===== src/rtl/alarm_sounder_pkg.sv =====
// alarm_sounder_pkg: shared state encodings for the alarm sounder and the display block that decodes state_o
package alarm_sounder_pkg;

    localparam logic [1:0] ST_IDLE   = 2'd0;
    localparam logic [1:0] ST_RING   = 2'd1;
    localparam logic [1:0] ST_SNOOZE = 2'd2;
    localparam logic [1:0] ST_DONE   = 2'd3;

    typedef enum logic [1:0] {
        IDLE   = ST_IDLE,
        RING   = ST_RING,
        SNOOZE = ST_SNOOZE,
        DONE   = ST_DONE
    } state_t;

endpackage


===== src/rtl/alarm_sounder_if.sv =====
// alarm_sounder_if: control inputs and buzzer/indicator outputs of the alarm sounder
//   ring_in, snooze, dismiss, tick_4hz, tick_1hz : controls and timing strobes into the sounder
//   buzzer, led, snoozing, snooze_cnt, state_o   : drive and status out of the sounder
interface alarm_sounder_if;

    logic       ring_in;
    logic       snooze;
    logic       dismiss;
    logic       tick_4hz;
    logic       tick_1hz;
    logic       buzzer;
    logic       led;
    logic       snoozing;
    logic [1:0] snooze_cnt;
    logic [1:0] state_o;

    modport master (
        output ring_in, snooze, dismiss, tick_4hz, tick_1hz,
        input  buzzer, led, snoozing, snooze_cnt, state_o
    );

    modport slave (
        input  ring_in, snooze, dismiss, tick_4hz, tick_1hz,
        output buzzer, led, snoozing, snooze_cnt, state_o
    );

endinterface


===== src/rtl/alarm_sounder_tone_gen.sv =====
// alarm_tone_gen: square-wave tone, toggling every TONE_DIV cycles while en is high
//   CLK   : system clock
//   reset : asynchronous active-low reset
//   en    : run enable; when low the counter and tone are held at 0
//   tone  : registered tone output
module alarm_tone_gen #(
    parameter int TONE_DIV = 25000
) (
    input  logic CLK,
    input  logic reset,
    input  logic en,
    output logic tone
);

    localparam int W = (TONE_DIV > 1) ? $clog2(TONE_DIV) : 1;
    localparam logic [W-1:0] LAST = W'(TONE_DIV - 1);

    logic [W-1:0] cnt;

    always_ff @(posedge CLK or negedge reset) begin
        if (!reset) begin
            cnt  <= '0;
            tone <= 1'b0;
        end else if (!en) begin
            cnt  <= '0;
            tone <= 1'b0;
        end else if (cnt == LAST) begin
            cnt  <= '0;
            tone <= ~tone;
        end else begin
            cnt  <= cnt + 1'b1;
        end
    end

endmodule


===== src/rtl/alarm_sounder.sv =====
// alarm_sounder: turns the alarm ring level into a patterned buzzer drive with snooze, dismiss, escalation and timeout
//   CLK   : system clock
//   reset : asynchronous active-low reset
//   bus   : slave side of alarm_sounder_if (ring_in/snooze/dismiss/ticks in; buzzer/led/snoozing/snooze_cnt/state_o out)
module alarm_sounder
    import alarm_sounder_pkg::*;
#(
    parameter int TONE_DIV   = 25000,
    parameter int SNOOZE_S   = 300,
    parameter int TIMEOUT_S  = 60,
    parameter int ESCALATE_S = 30,
    parameter int MAX_SNOOZE = 3
) (
    input  logic           CLK,
    input  logic           reset,
    alarm_sounder_if.slave bus
);

    localparam int SW = $clog2(((SNOOZE_S > TIMEOUT_S) ? SNOOZE_S : TIMEOUT_S) + 1);
    localparam logic [SW-1:0] SEC_ESC      = SW'(ESCALATE_S);
    localparam logic [SW-1:0] SEC_SNZ_LAST = SW'(SNOOZE_S - 1);
    localparam logic [SW-1:0] SEC_TO_LAST  = SW'(TIMEOUT_S - 1);
    localparam logic [1:0]    SNZ_MAX      = 2'(MAX_SNOOZE);

    state_t        state, n_state;
    logic [SW-1:0] sec_cnt, n_sec;
    logic [1:0]    phase, n_phase, snooze_cnt, n_snooze_cnt;
    logic          tone, gate, led, snoozing;

    always_comb begin
        n_state      = state;
        n_snooze_cnt = snooze_cnt;
        case (state)
            IDLE:   if (bus.ring_in) n_state = RING;
            RING:   if (!bus.ring_in) n_state = IDLE;
                    else if (bus.dismiss) n_state = DONE;
                    else if (bus.snooze && snooze_cnt < SNZ_MAX) begin
                        n_state      = SNOOZE;
                        n_snooze_cnt = snooze_cnt + 2'd1;
                    end else if (bus.tick_1hz && sec_cnt == SEC_TO_LAST) n_state = DONE;
            SNOOZE: if (!bus.ring_in) n_state = IDLE;
                    else if (bus.dismiss) n_state = DONE;
                    else if (bus.tick_1hz && sec_cnt == SEC_SNZ_LAST) n_state = RING;
            DONE:   if (!bus.ring_in) n_state = IDLE;
        endcase
        // Any state change clears the second counter, swallowing a coincident tick.
        n_sec = (n_state != state || n_state == IDLE || n_state == DONE) ? '0 : sec_cnt + SW'(bus.tick_1hz);
        // Phase restarts on every entry to RING but keeps running into SNOOZE for the LED blink.
        n_phase = (n_state == IDLE || n_state == DONE || (n_state == RING && state != RING)) ? '0 : phase + 2'(bus.tick_4hz);
        if (n_state == IDLE) n_snooze_cnt = '0;
    end

    always_ff @(posedge CLK or negedge reset) begin
        if (!reset) begin
            state      <= IDLE;
            sec_cnt    <= '0;
            phase      <= '0;
            snooze_cnt <= '0;
            gate       <= 1'b0;
            led        <= 1'b0;
            snoozing   <= 1'b0;
        end else begin
            state      <= n_state;
            sec_cnt    <= n_sec;
            phase      <= n_phase;
            snooze_cnt <= n_snooze_cnt;
            gate       <= n_state == RING && (n_sec >= SEC_ESC || !n_phase[0]);
            led        <= n_state == RING || (n_state == SNOOZE && n_phase[1]);
            snoozing   <= n_state == SNOOZE;
        end
    end

    alarm_tone_gen #(.TONE_DIV(TONE_DIV)) u_tone (
        .CLK   (CLK),
        .reset (reset),
        .en    (state == RING),
        .tone  (tone)
    );

    // Both operands are flops; gate is already 0 outside RING, masking a tone edge taken on the exit clock.
    assign bus.buzzer     = tone & gate;
    assign bus.led        = led;
    assign bus.snoozing   = snoozing;
    assign bus.snooze_cnt = snooze_cnt;
    assign bus.state_o    = state;

endmodule


===== src/flat_wrapper.sv =====
// flat-port wrapper written by rule: the top's interface ports become plain ports
module alarm_sounder_flat import alarm_sounder_pkg::*;
#(
    parameter int TONE_DIV   = 25000,
    parameter int SNOOZE_S   = 300,
    parameter int TIMEOUT_S  = 60,
    parameter int ESCALATE_S = 30,
    parameter int MAX_SNOOZE = 3
)
  (CLK, reset, bus_ring_in, bus_snooze, bus_dismiss, bus_tick_4hz, bus_tick_1hz, bus_buzzer, bus_led, bus_snoozing, bus_snooze_cnt, bus_state_o);
  alarm_sounder_if bus_i ();
  input  logic CLK;
  input  logic reset;
  input wire logic [$bits(bus_i.ring_in)-1:0] bus_ring_in;
  input wire logic [$bits(bus_i.snooze)-1:0] bus_snooze;
  input wire logic [$bits(bus_i.dismiss)-1:0] bus_dismiss;
  input wire logic [$bits(bus_i.tick_4hz)-1:0] bus_tick_4hz;
  input wire logic [$bits(bus_i.tick_1hz)-1:0] bus_tick_1hz;
  output wire logic [$bits(bus_i.buzzer)-1:0] bus_buzzer;
  output wire logic [$bits(bus_i.led)-1:0] bus_led;
  output wire logic [$bits(bus_i.snoozing)-1:0] bus_snoozing;
  output wire logic [$bits(bus_i.snooze_cnt)-1:0] bus_snooze_cnt;
  output wire logic [$bits(bus_i.state_o)-1:0] bus_state_o;
  assign bus_i.ring_in = bus_ring_in;
  assign bus_i.snooze = bus_snooze;
  assign bus_i.dismiss = bus_dismiss;
  assign bus_i.tick_4hz = bus_tick_4hz;
  assign bus_i.tick_1hz = bus_tick_1hz;
  assign bus_buzzer = bus_i.buzzer;
  assign bus_led = bus_i.led;
  assign bus_snoozing = bus_i.snoozing;
  assign bus_snooze_cnt = bus_i.snooze_cnt;
  assign bus_state_o = bus_i.state_o;
  alarm_sounder #(.TONE_DIV(TONE_DIV), .SNOOZE_S(SNOOZE_S), .TIMEOUT_S(TIMEOUT_S), .ESCALATE_S(ESCALATE_S), .MAX_SNOOZE(MAX_SNOOZE)) u_core (.CLK(CLK), .reset(reset), .bus(bus_i));
endmodule

===== config.mk =====
export PLATFORM = ihp-sg13g2
export DESIGN_NAME = alarm_sounder_flat
export DESIGN_NICKNAME = d
export VERILOG_FILES = /design/src/rtl/alarm_sounder_pkg.sv /design/src/rtl/alarm_sounder_if.sv /design/src/rtl/alarm_sounder_tone_gen.sv /design/src/rtl/alarm_sounder.sv /design/src/flat_wrapper.sv
export SDC_FILE = /design/constraint.sdc
export NUM_CORES = 1
export LEC_CHECK = 0
export BUFFER_PORTS_ARGS = -buffer_cell sg13g2_buf_2
export CAP_MARGIN = 20
export CORE_MARGIN = 20
export CORE_UTILIZATION = 33
export DETAILED_ROUTE_END_ITERATION = 10
export PLACE_DENSITY = 0.5
export SETUP_SLACK_MARGIN = 0.1
export SLEW_MARGIN = 20
export SYNTH_ARGS = -nofsm -noshare
export SYNTH_HDL_FRONTEND = slang
export SYNTH_SLANG_ARGS = --single-unit

===== constraint.sdc =====
create_clock -name CLK -period 1.7 [get_ports CLK]
set_input_delay 0.34 -clock CLK [delete_from_list [all_inputs] [get_ports CLK]]
set_output_delay 0.34 -clock CLK [all_outputs]
set_load 0.1 [all_outputs]

Word-level counts from Yosys, hierarchy flattened. Cells that the tools add are included.

Output and inout port bits: 7. Input bits: 7. Word-level logic and storage cells: 70. Register bits: 34.

Bitwise operators: 2. Multiplexer cells: 21. Magnitude comparators: 2. Reduce and logical (&&, ||, !) cells: 19. Add/sub/neg operators: 4. Eq/ne operators: 13.

Operator list (number): 15-bit 2-to-1 mux (2); 2-bit 2-to-1 mux (15); 15-bit by 1-bit adder with 15-bit output, second input constant (1); 15-bit equality test, second input constant (1); 9-bit by 1-bit adder with 9-bit output (1); 9-bit by 6-bit equality test with 1-bit output, second input constant (1); 9-bit equality test, second input constant (1); 9-bit by 5-bit >= comparator with 1-bit output, second input constant (1); 9-bit 2-to-1 mux (1); 2-bit equality test, second input constant (4); 2-bit one-hot mux with 4 select lines (1); 1-bit logical AND (6); 1-bit logical OR (6); 2-bit by 1-bit != test with 1-bit output, second input constant (3); 2-bit nonzero test (3); 2-bit by 1-bit equality test with 1-bit output, second input constant (2); 2-bit zero test (2); 4-bit AND reduction (1); 2-bit by 1-bit adder with 2-bit output (1); 2-bit by 1-bit adder with 2-bit output, second input constant (1); 2-bit < comparator, second input constant (1); 1-bit 2-to-1 mux (2); 2-bit != test (1); 1-bit AND (1); 2 further kinds (2).

Longest topological paths before layout. Gate-level depths: netlist of run 1.

Depth after elaboration: 14. Depth in mapped cells: 7. Depth with buffers taken out: 5.

Modules after synthesis. Synthesis of run 1 repeated with hierarchy kept, for this count alone.

Cell total of the unflattened synthesis: 184. Area total of the unflattened synthesis: 3180.6 um^2.

By module, submodules not included: alarm_sounder (instances 1, sequential area each 881.8 um^2, cells each 104, area an instance 1750.9 um^2); alarm_tone_gen (instances 1, sequential area each 783.8 um^2, cells each 80, area an instance 1429.7 um^2).

Least setup slack after synthesis of run 1. No wires, ideal clock.

Kind: register to register. Start point: register u_core.state[0] (netlist: u_core.bus.state_o[0]). End point: register u_core.sec_cnt[5]. Stages on the path, launching flop included: 7. Required time: 1.584 ns. Data arrival time: 1.295 ns. Setup time: 0.116 ns. Clock period less this slack: 1.411 ns. Path buffers: 1. Path slack: 0.289 ns. Cell sequence: dfrbpq_1 nand2b_1 nor3_2 a221oi_1 a221oi_1 buf_1 and2_1.

Cells in the longest elaborated chain, start to end: 9. Elaborated cells on any way between the ends: 20. Classes of those cells: eq/ne: 5; mux: 11; reduce/logical: 4.

Ends and longest elaborated chain: start: declaration (line alarm_sounder.sv:25) `state_t state, n_state;`; start signal: assignment (line alarm_sounder.sv:63) `state <= n_state;`; 2-bit 2-to-1 mux (line alarm_sounder.sv:40) `end else if (bus.tick_1hz && sec_cnt == SEC_TO_LAST) n_state = DONE;`; 2-bit 2-to-1 mux (line alarm_sounder.sv:37) `else if (bus.snooze && snooze_cnt < SNZ_MAX) begin`; 2-bit 2-to-1 mux (line alarm_sounder.sv:36) `else if (bus.dismiss) n_state = DONE;`; 2-bit 2-to-1 mux (line alarm_sounder.sv:35) `RING: if (!bus.ring_in) n_state = IDLE;`; 2-bit one-hot mux with 4 select lines (line alarm_sounder.sv:33) `case (state)`; 2-bit != test / 2-bit zero test (equally long branches) (line alarm_sounder.sv:47) `n_sec = (n_state != state || n_state == IDLE || n_state == DONE) ? '0 : sec_cnt + SW'(bus.tick_1hz);`; 1-bit logical OR (line alarm_sounder.sv:47); 1-bit logical OR (*) (line alarm_sounder.sv:47); 9-bit 2-to-1 mux (*) (line alarm_sounder.sv:47); named net u_core.n_sec[5] (line alarm_sounder.sv:26) `logic [SW-1:0] sec_cnt, n_sec;`; end signal: assignment (line alarm_sounder.sv:64) `sec_cnt <= n_sec;`; end: declaration (line alarm_sounder.sv:26).

The timed path passes the listed nets; every way through them passes the cells marked *. A chain may end at the register's enable or synchronous reset.

Final worst setup path of run 1.
Start point: register u_core.state[1] (netlist: u_core.bus.state_o[1]). End point: register u_core.sec_cnt[8].

Same word-level chain as after synthesis.

==> impl_results.md, run 1 <==
- PortBufs: 13
- Sequential share of the synthesized area: 53.59%
- Root Buffer: buf_4
- P_leak: 343.1 nW
- Pint: 0.001338 W
- Setup bufs post-CTS: 0
- Share of layout cells above drive strength 1: 13.46%
- Global-route wire length before repair: slightly below 8000 um
- ANT cells: 0
- Final setup fails: 0
- Post-Syn Instances: 177
- Initial antenna violation count: 0
- DP Wirelength: ~3500 um
- Sw Share: 16.93%
- Max-fanout violation count: 0
- Residual DRC count: 0
- Die Wd: 137.1 um
- Nets@finish: 211
- Commonest cells after routing, fill and taps aside: 34 x dfrbpq_1, 24 x nor2_1, 16 x xor2_1
- Synthesized cell area: 3108 um^2
- Multi-input gate area: 1377 um^2
- Crit. End Element: flip-flop
- WHS Path Cells: 1
- Power share of the combinational group: 6.5%
- Final WL: 4614 um
- I/O pin count: 14
- Starting DRT DRC Count: about 50
- Syn Nets: 184
- Pwr Density: 471.6 nW/um^2
- Metal3 wire length: 2005 um
- Sequential power share: slightly below 70%
- Distinct cells, synth: 28
- RD Place Congestion: 0.4903
- TritonCTS Sinks: 34
- PostCTS Resize Cnt: 0
- Seq cells post-synth: 34
- Global-route usage over all layers: roughly 3.7%
- Via density: approximately 5.9
- Clock buffer depth: 2
- Row cnt: 24
- Max Slew Vio Count: 0
- TritonCTS clock tree: built
- Max frequency: 0.7857 GHz
- Die H: 137.1 um
- Synth Warn #: 1
- Starting Density: a little over a third
- Worst EP arrival: ~1.4 ns
- Total CTS buffers: 9
- Min Tclk post-route: roughly 1.3 ns
- Maximum number of pins on one net before global-route repair: 9
- Hold bufs inserted after CTS: 0
- Drt first pass iters: 4
- Final hold violations: 0
- GRT overflow: 0
- Worst hold endpoint: u_core.u_tone.cnt[0]
- Crit path required time: 1.80 ns
- Sw Pwr: roughly 0.00027 W
- Fin crit share: about three quarters
- R2R cell count: 6
- # fillers: around 570
- Vias in the first global route: 1,329
- CTS clk-pin slew, worst paths: ~0.040 ns
- Core Box Area: 8753 um^2
- Clock network power share: 24.4%
- Status: completed
- Maximum VDD drop: roughly 3.1 mV
- Syn_area_per_cell: 17.56 um^2
- Final worst slack: 0.4272 ns
- Metal2 wire length: ~2600 um
- Pre-CTS WS: 0.2928 ns
- Actual slew at the worst max-slew pin: 0.2925 ns
- Min-Delay Startpoint: u_core.u_tone.cnt[0]
- CP Class: flip-flop to flip-flop
- RR Startpoint: u_core.bus.state_o[1]
- Worst clock skew: 0.004449 ns
- Worst r2r dst: u_core.sec_cnt[8]
- FF-to-FF setup slack: around 0.43 ns
- Total negative slack: 0 ns
- Drt wl/cell: 22.18 um
- Via count: 1,221
- Routed wl Metal4: 15 um
- Maximum fanout along the worst path: 8
- Sequential Area: 1666 um^2
- Worst relative slew slack: a little under 90%
- Most common cell after layout, fill and taps aside: dfrbpq_1
- Die area: 18,780 um^2
- Clock latency at the later pin of the worst-skew pair: between 0.2 and 0.25 ns
- H-tree Lvls: 3
- Tapcell count: 0
- Class of the worst hold path: flip-flop to flip-flop
- Area Overhead vs Synth: 9.924%
- Unrepaired setup endpoints after global routing: false
- Max-Cap Viols: 0
- Worst setup SP type: flip-flop
- Post-DRT Antenna Nets: 0
[power by group through the flow]
stage	Sequential (W)	Combinational, W	Clock (W)
2_1_floorplan	0.00116	0.0000359	0
3_3_place_gp	0.00113	0.000106	0
3_5_place_dp	0.00113	0.000106	0
4_1_cts	0.00111	0.000107	0.000408
5_1_grt	0.00111	0.000114	0.000438
6_report	0.00111	0.000104	0.000393
[worst max path at each step]
stage,start,to,slack (ns),cells past startpoint
after global routing,u_core.bus.state_o[1],u_core.sec_cnt[8],0.28,6
after detailed placement,bus_tick_1hz,u_core.phase[1],0.29,6
after CTS,u_core.bus.state_o[1],u_core.sec_cnt[8],0.39,6
after floorplan,u_core.bus.state_o[0],u_core.sec_cnt[5],0.29,6
final,u_core.bus.state_o[1],u_core.sec_cnt[8],0.43,6
after global placement,bus_tick_1hz,u_core.bus.led,0.33,6
[cells by family after synthesis]
group | count (synthesis) | share of synthesized area [%]
XOR/XNOR | 26 | 12.14
AO/OA/AOI/OAI | 15 | 5.428
buffers and inverters | 10 | 2.102
flip-flops | 34 | 53.59
AND/OR/NAND/NOR | 92 | 26.74
[state kept, by name, summed over array words and instances (netlist names)]
signal	count
u_core.bus.led	1
u_core.bus.snooze_cnt	2
u_core.bus.snoozing	1
u_core.bus.state_o	2
u_core.gate	1
u_core.phase	2
u_core.sec_cnt	9
u_core.u_tone.cnt	15
u_core.u_tone.tone	1
[stage by stage]
| stage | power (W) | instance area, um^2 | utilization (%) | hold slack [ns] | cells |
|---|---|---|---|---|---|
| 3_3_place_gp | 0.001232 | 3253 | 37.17 | 0.2789 | 193 |
| 5_1_grt | 0.001667 | 3417 | 39.03 | 0.2928 | 208 |
| 4_1_cts | 0.001629 | 3417 | 39.03 | 0.2937 | 208 |
| 3_5_place_dp | 0.001233 | 3253 | 37.17 | 0.2857 | 193 |
| 6_report | 0.001611 | 3417 | 39.03 | 0.2968 | 208 |
| 2_1_floorplan | 0.001193 | 3108 | - | 0.2687 | 177 |
[Yosys cell counts (all sizes together)]
cell type  number  share of area, %
a21o            1              0.41
a21oi           5               1.5
a221oi          5               2.3
a22oi           1              0.35
and2           15               4.4
and3            2              0.82
and4            5               2.3
buf             4               1.1
dfrbpq         34                54
inv             6               1.1
nand2          15               3.6
nand2b          4               1.2
nand3           6               1.8
nand3b          1              0.41
nand4           6               2.1
nor2           25               6.0
nor2b           5               1.5
nor3            5               1.7
nor4            2              0.70
o21ai           3              0.88
or2             1              0.29
xnor2          10               4.7
xor2           16               7.5
[worst max-delay path: stages (launching register included)]
cell and delay [ns]:
dfrbpq_1 0.23, nand2b_1 0.13, nor3_2 0.16, a221oi_1 0.14, a221oi_1 0.18, buf_1 0.19, and2_1 0.12
[metal layers]
layer / GRT usage (%) / up-vias / part of all wire [%]
Metal3: 6.252 / 4 / 43
Metal1: - / 682 / -
Metal5: 0 / - / 0
Metal2: 8.664 / 535 / 56
Metal4: 0 / 0 / 0.33
[cell type report]
| class | instances | area share (%) |
|---|---|---|
| clock buffers | 9 | 3.824 |
| clock inverters | 6 | 0.9559 |
| inverters | 6 | 0.9559 |
| multi-input cells | 133 | 40.31 |
| flip-flops and latches | 34 | 48.75 |
| repair buffers | 20 | 5.204 |
(Power assumes the default switching activity.)
==> run 2: changes to the inputs <==
--- a/config.mk
+++ b/config.mk
@@ -5,6 +5,7 @@
 export SDC_FILE = /design/constraint.sdc
 export NUM_CORES = 1
 export LEC_CHECK = 0
+export ABC_AREA = 1
 export BUFFER_PORTS_ARGS = -buffer_cell sg13g2_buf_2
 export CAP_MARGIN = 20
 export CORE_MARGIN = 20
==> constraint.sdc (replaced) <==
create_clock -name CLK -period 1.2 [get_ports CLK]
set_input_delay 0.24 -clock CLK [delete_from_list [all_inputs] [get_ports CLK]]
set_output_delay 0.24 -clock CLK [all_outputs]
set_load 0.1 [all_outputs]
==> run 2 against run 1 <==
Effect of this change:
- the run now ends with negative setup slack unresolved
- final area increased by 24%
- non-clock buffer count up 83
- via count rose by 29%
- highest routed layer unchanged
- die area up 0.41%
- combinational power rose to 6.4 times the previous value
- worst setup slack got worse by 0.59 ns
- critical endpoint is now u_core.sec_cnt[3]
- largest cell class unchanged
- sequential power increased by 56%
==> impl_results.md, run 2 <==
- Syn_area_per_cell: 15.18 um^2 (-14%)
- Final WL: 5720 um (+24%)
- Die area: 18,860 um^2 (+0.41%)
- Post-route cell area: 4233 um^2 (+24%)
- Via density: 4.855 (-17%)
- Starting DRT DRC Count: 62 (+22%)
- Distinct cells, synth: 25 (-11%)
- Count leader, synth: dfrbpq_1
- Most common cell after layout, fill and taps aside: buf_1
- Max reg flops: 15 (unchanged)
- Max-Cap Viols: 0 (unchanged)
- Worst setup SP type: flip-flop
- Row cnt: 25 (+4.2%)
- Biggest regs: u_core.u_tone.cnt: 15 flops, u_core.sec_cnt: 9 flops
- Most used DFF post-synth: dfrbpq_1
- Final hold violations: 0 (unchanged)
- Most frequent cells after synthesis: 34 x dfrbpq_1, 32 x nor2_1, 28 x inv_1
- Worst relative slew slack: 91.45% (+3.1 points)
- Synthesized cell area: 3126 um^2 (+0.58%)
- Total negative slack: -2.080 ns (-2.080 ns)
- Sequential share of the synthesized area: 53.28% (-0.31 points)
- Crit path required time: 1.29 ns (-0.51 ns)
- Post-DRT Antenna Nets: 0 (unchanged)
- PortBufs: 13 (unchanged)
- Fin crit share: 113.6% (+39 points)
- Worst clock skew: 0.006995 ns (+0.002546 ns)
- Fin cells: 324 (+56%)
- Nets@finish: 326 (+55%)
- Post-Syn Instances: 206 (+16%)
- Global-route wire length before repair: 9028 um (+17%)
- # fillers: 584 (+2.8%)
- Routed wl Metal4: 9 um (-40%)
- Core Box Area: 9163 um^2 (+4.7%)
- ANT cells: 0 (unchanged)
- Actual slew at the worst max-slew pin: 0.2145 ns (-0.07805 ns)
- Metal3 wire length: 2242 um (+12%)
- Maximum number of pins on one net before global-route repair: 9 (unchanged)
- Placed Area: 3787 um^2 (+16%)
- Synth Warn #: 1 (unchanged)
- Worst EP arrival: 1.46 ns (+0.08 ns)
- Global-route usage over all layers: 4.276% (+0.62 points)
- Pwr Density: 704.1 nW/um^2 (+49%)
- Yosys top cell by area: dfrbpq_1
- Maximum fanout along the worst path: 8 (unchanged)
- DP Wirelength: 4105 um (+17%)
- Die H: 137.3 um (+0.20%)
- Final worst slack: -0.1635 ns (-0.5907 ns)
- Via count: 1,573 (+29%)
- Area contributors post-synth: dfrbpq_1 53%, nor2_1 7.4%, nand2_1 5.8%, nor3_1 5.5%, inv_1 4.9%
- Metal2 wire length: 3467 um (+34%)
- Drt wl/cell: 17.65 um (-20%)
- Max-fanout violation count: 0 (unchanged)
- Vias in the first global route: 1,586 (+19%)
- Crit. End Element: flip-flop
- Maximum VDD drop: 5.341 mV (+74%)
- Min Tclk post-route: 1.363 ns (+0.09069 ns)
- Tapcell count: 0 (unchanged)
- Clock buffer depth: 2 (unchanged)
- Syn Nets: 213 (+16%)
- TritonCTS clock tree: built
- Max Slew Vio Count: 0 (unchanged)
- Area Overhead vs Synth: 35.40%
- Area share of the largest cell type after synthesis: 53.28% (-0.31 points)
- RD Place Congestion: 0.4830 (-1.5%)
- Unrepaired setup endpoints after global routing: true
- Initial antenna violation count: 0 (unchanged)
- Commonest cells after routing, fill and taps aside: 83 x buf_1, 29 x inv_1, 25 x nor2_1, 25 x dfrbpq_1, 20 x buf_2
- Class of the worst hold path: input pin to flip-flop
- Clock latency at the later pin of the worst-skew pair: 0.23 ns (about the same)
- Drt first pass iters: 4 (unchanged)
- Cells after DPL: 286 (+48%)
- Most flops, register: u_core.u_tone.cnt
- Post-Route Utilization: 46.20% (+7.2 points)
- Starting Density: 34.12% (-1.4 points)
- Final setup fails: 18 (+18)
- TritonCTS Sinks: 34 (unchanged)
- Share of layout cells above drive strength 1: 26.23% (+13 points)
- Total CTS buffers: 9 (unchanged)
- Hold bufs inserted after CTS: 0 (unchanged)
- I/O pin count: 14 (unchanged)
- Die Wd: 137.3 um (+0.20%)
- P_leak: 322.2 nW (-6.1%)
- Status: finished with violations
- GRT overflow: 0 (unchanged)
- CTS clk-pin slew, worst paths: 0.04 ns (about the same)
- Residual DRC count: 0 (unchanged)
- Max frequency: 0.7334 GHz (-6.7%)
- Seq cells post-synth: 34 (unchanged)
- CP Class: flip-flop to flip-flop
- Failing checks: negative setup slack
- H-tree Lvls: 3 (unchanged)
- Root Buffer: buf_4
-- run 2: timing repair --
| action | CTS | global route |
|---|---|---|
| setup buffers | 10 | 12 |
| endpoints found under the setup margin | 18 | 25 |
| pin swaps | 9 | 14 |
| hold endpoints to repair | 0 | 0 |
| gates resized for setup | 10 | 22 |
| cloned | 0 | 0 |
-- run 2: kinds of logic after synthesis --
logic type / share of synthesized area [%]
buffers and inverters: 5.340
AND/OR/NAND/NOR: 32.73
XOR/XNOR: 3.714
flip-flops: 53.28
AO/OA/AOI/OAI: 4.933
-- run 2: final timing paths --
check | slack, ns | endpoint | startpoint | cells after the start
worst max-delay path | -0.16 | u_core.sec_cnt[3] | u_core.sec_cnt[8] | 12
worst min-delay path | 0.23 | u_core.sec_cnt[0] | bus_tick_1hz | 3
worst max register to register | -0.16 | u_core.sec_cnt[3] | u_core.sec_cnt[8] | 12
worst min register to register | 0.31 | u_core.bus.snooze_cnt[1] | u_core.bus.snooze_cnt[1] | 2
max in group asynchronous | 0.67 | u_core.u_tone.cnt[14] | reset | 2
min in group asynchronous | 0.26 | u_core.phase[0] | reset | 1
-- run 2: routing by layer --
layer / up-vias / track usage (%) / share of wire [%]
Metal2: 652 / 10.96 / 61
Metal5: - / 0 / 0
Metal4: 0 / 0 / 0.16
Metal1: 919 / - / -
Metal3: 2 / 6.679 / 39
-- run 2: stage by stage --
| stage | hold WS (ns) | total power [W] | worst slack [ns] |
|---|---|---|---|
| final | 0.2322 | 0.002980 | -0.1635 |
| after floorplan | 0.2470 | 0.002165 | -0.03505 |
| after global routing | 0.2337 | 0.003114 | -0.2950 |
| after CTS | 0.2209 | 0.002976 | -0.1161 |
| after detailed placement | 0.2992 | 0.002377 | -0.2774 |
| after global placement | 0.2969 | 0.002380 | -0.2674 |
-- run 2: final cells by class --
type	instances	area [um^2]	area share [%]
sequential	34	1682	39.73
multi-input combinational	142	1413	33.39
timing repair buffer	103	791.1	18.69
inverter	29	176.0	4.158
clock buffer	10	137.9	3.258
clock inverter	6	32.66	0.7715
-- run 2: where the power goes --
part,total (W),internal (W),switching (W)
sequential,0.00173,0.00169,0.0000416
clock,0.000583,0.000299,0.000284
combinational,0.000667,0.000218,0.000449
-- run 2: worst max-delay path: stages, from the launching register on --
cell and delay [ns]:
dfrbpq_1 0.19, inv_1 0.06, nor3_2 0.09, nand3_1 0.15, buf_1 0.11, o21ai_1 0.13
nor2_2 0.07, a21oi_2 0.10, inv_2 0.04, nor2_2 0.09, inv_4 0.06, buf_1 0.08
nor3_2 0.06
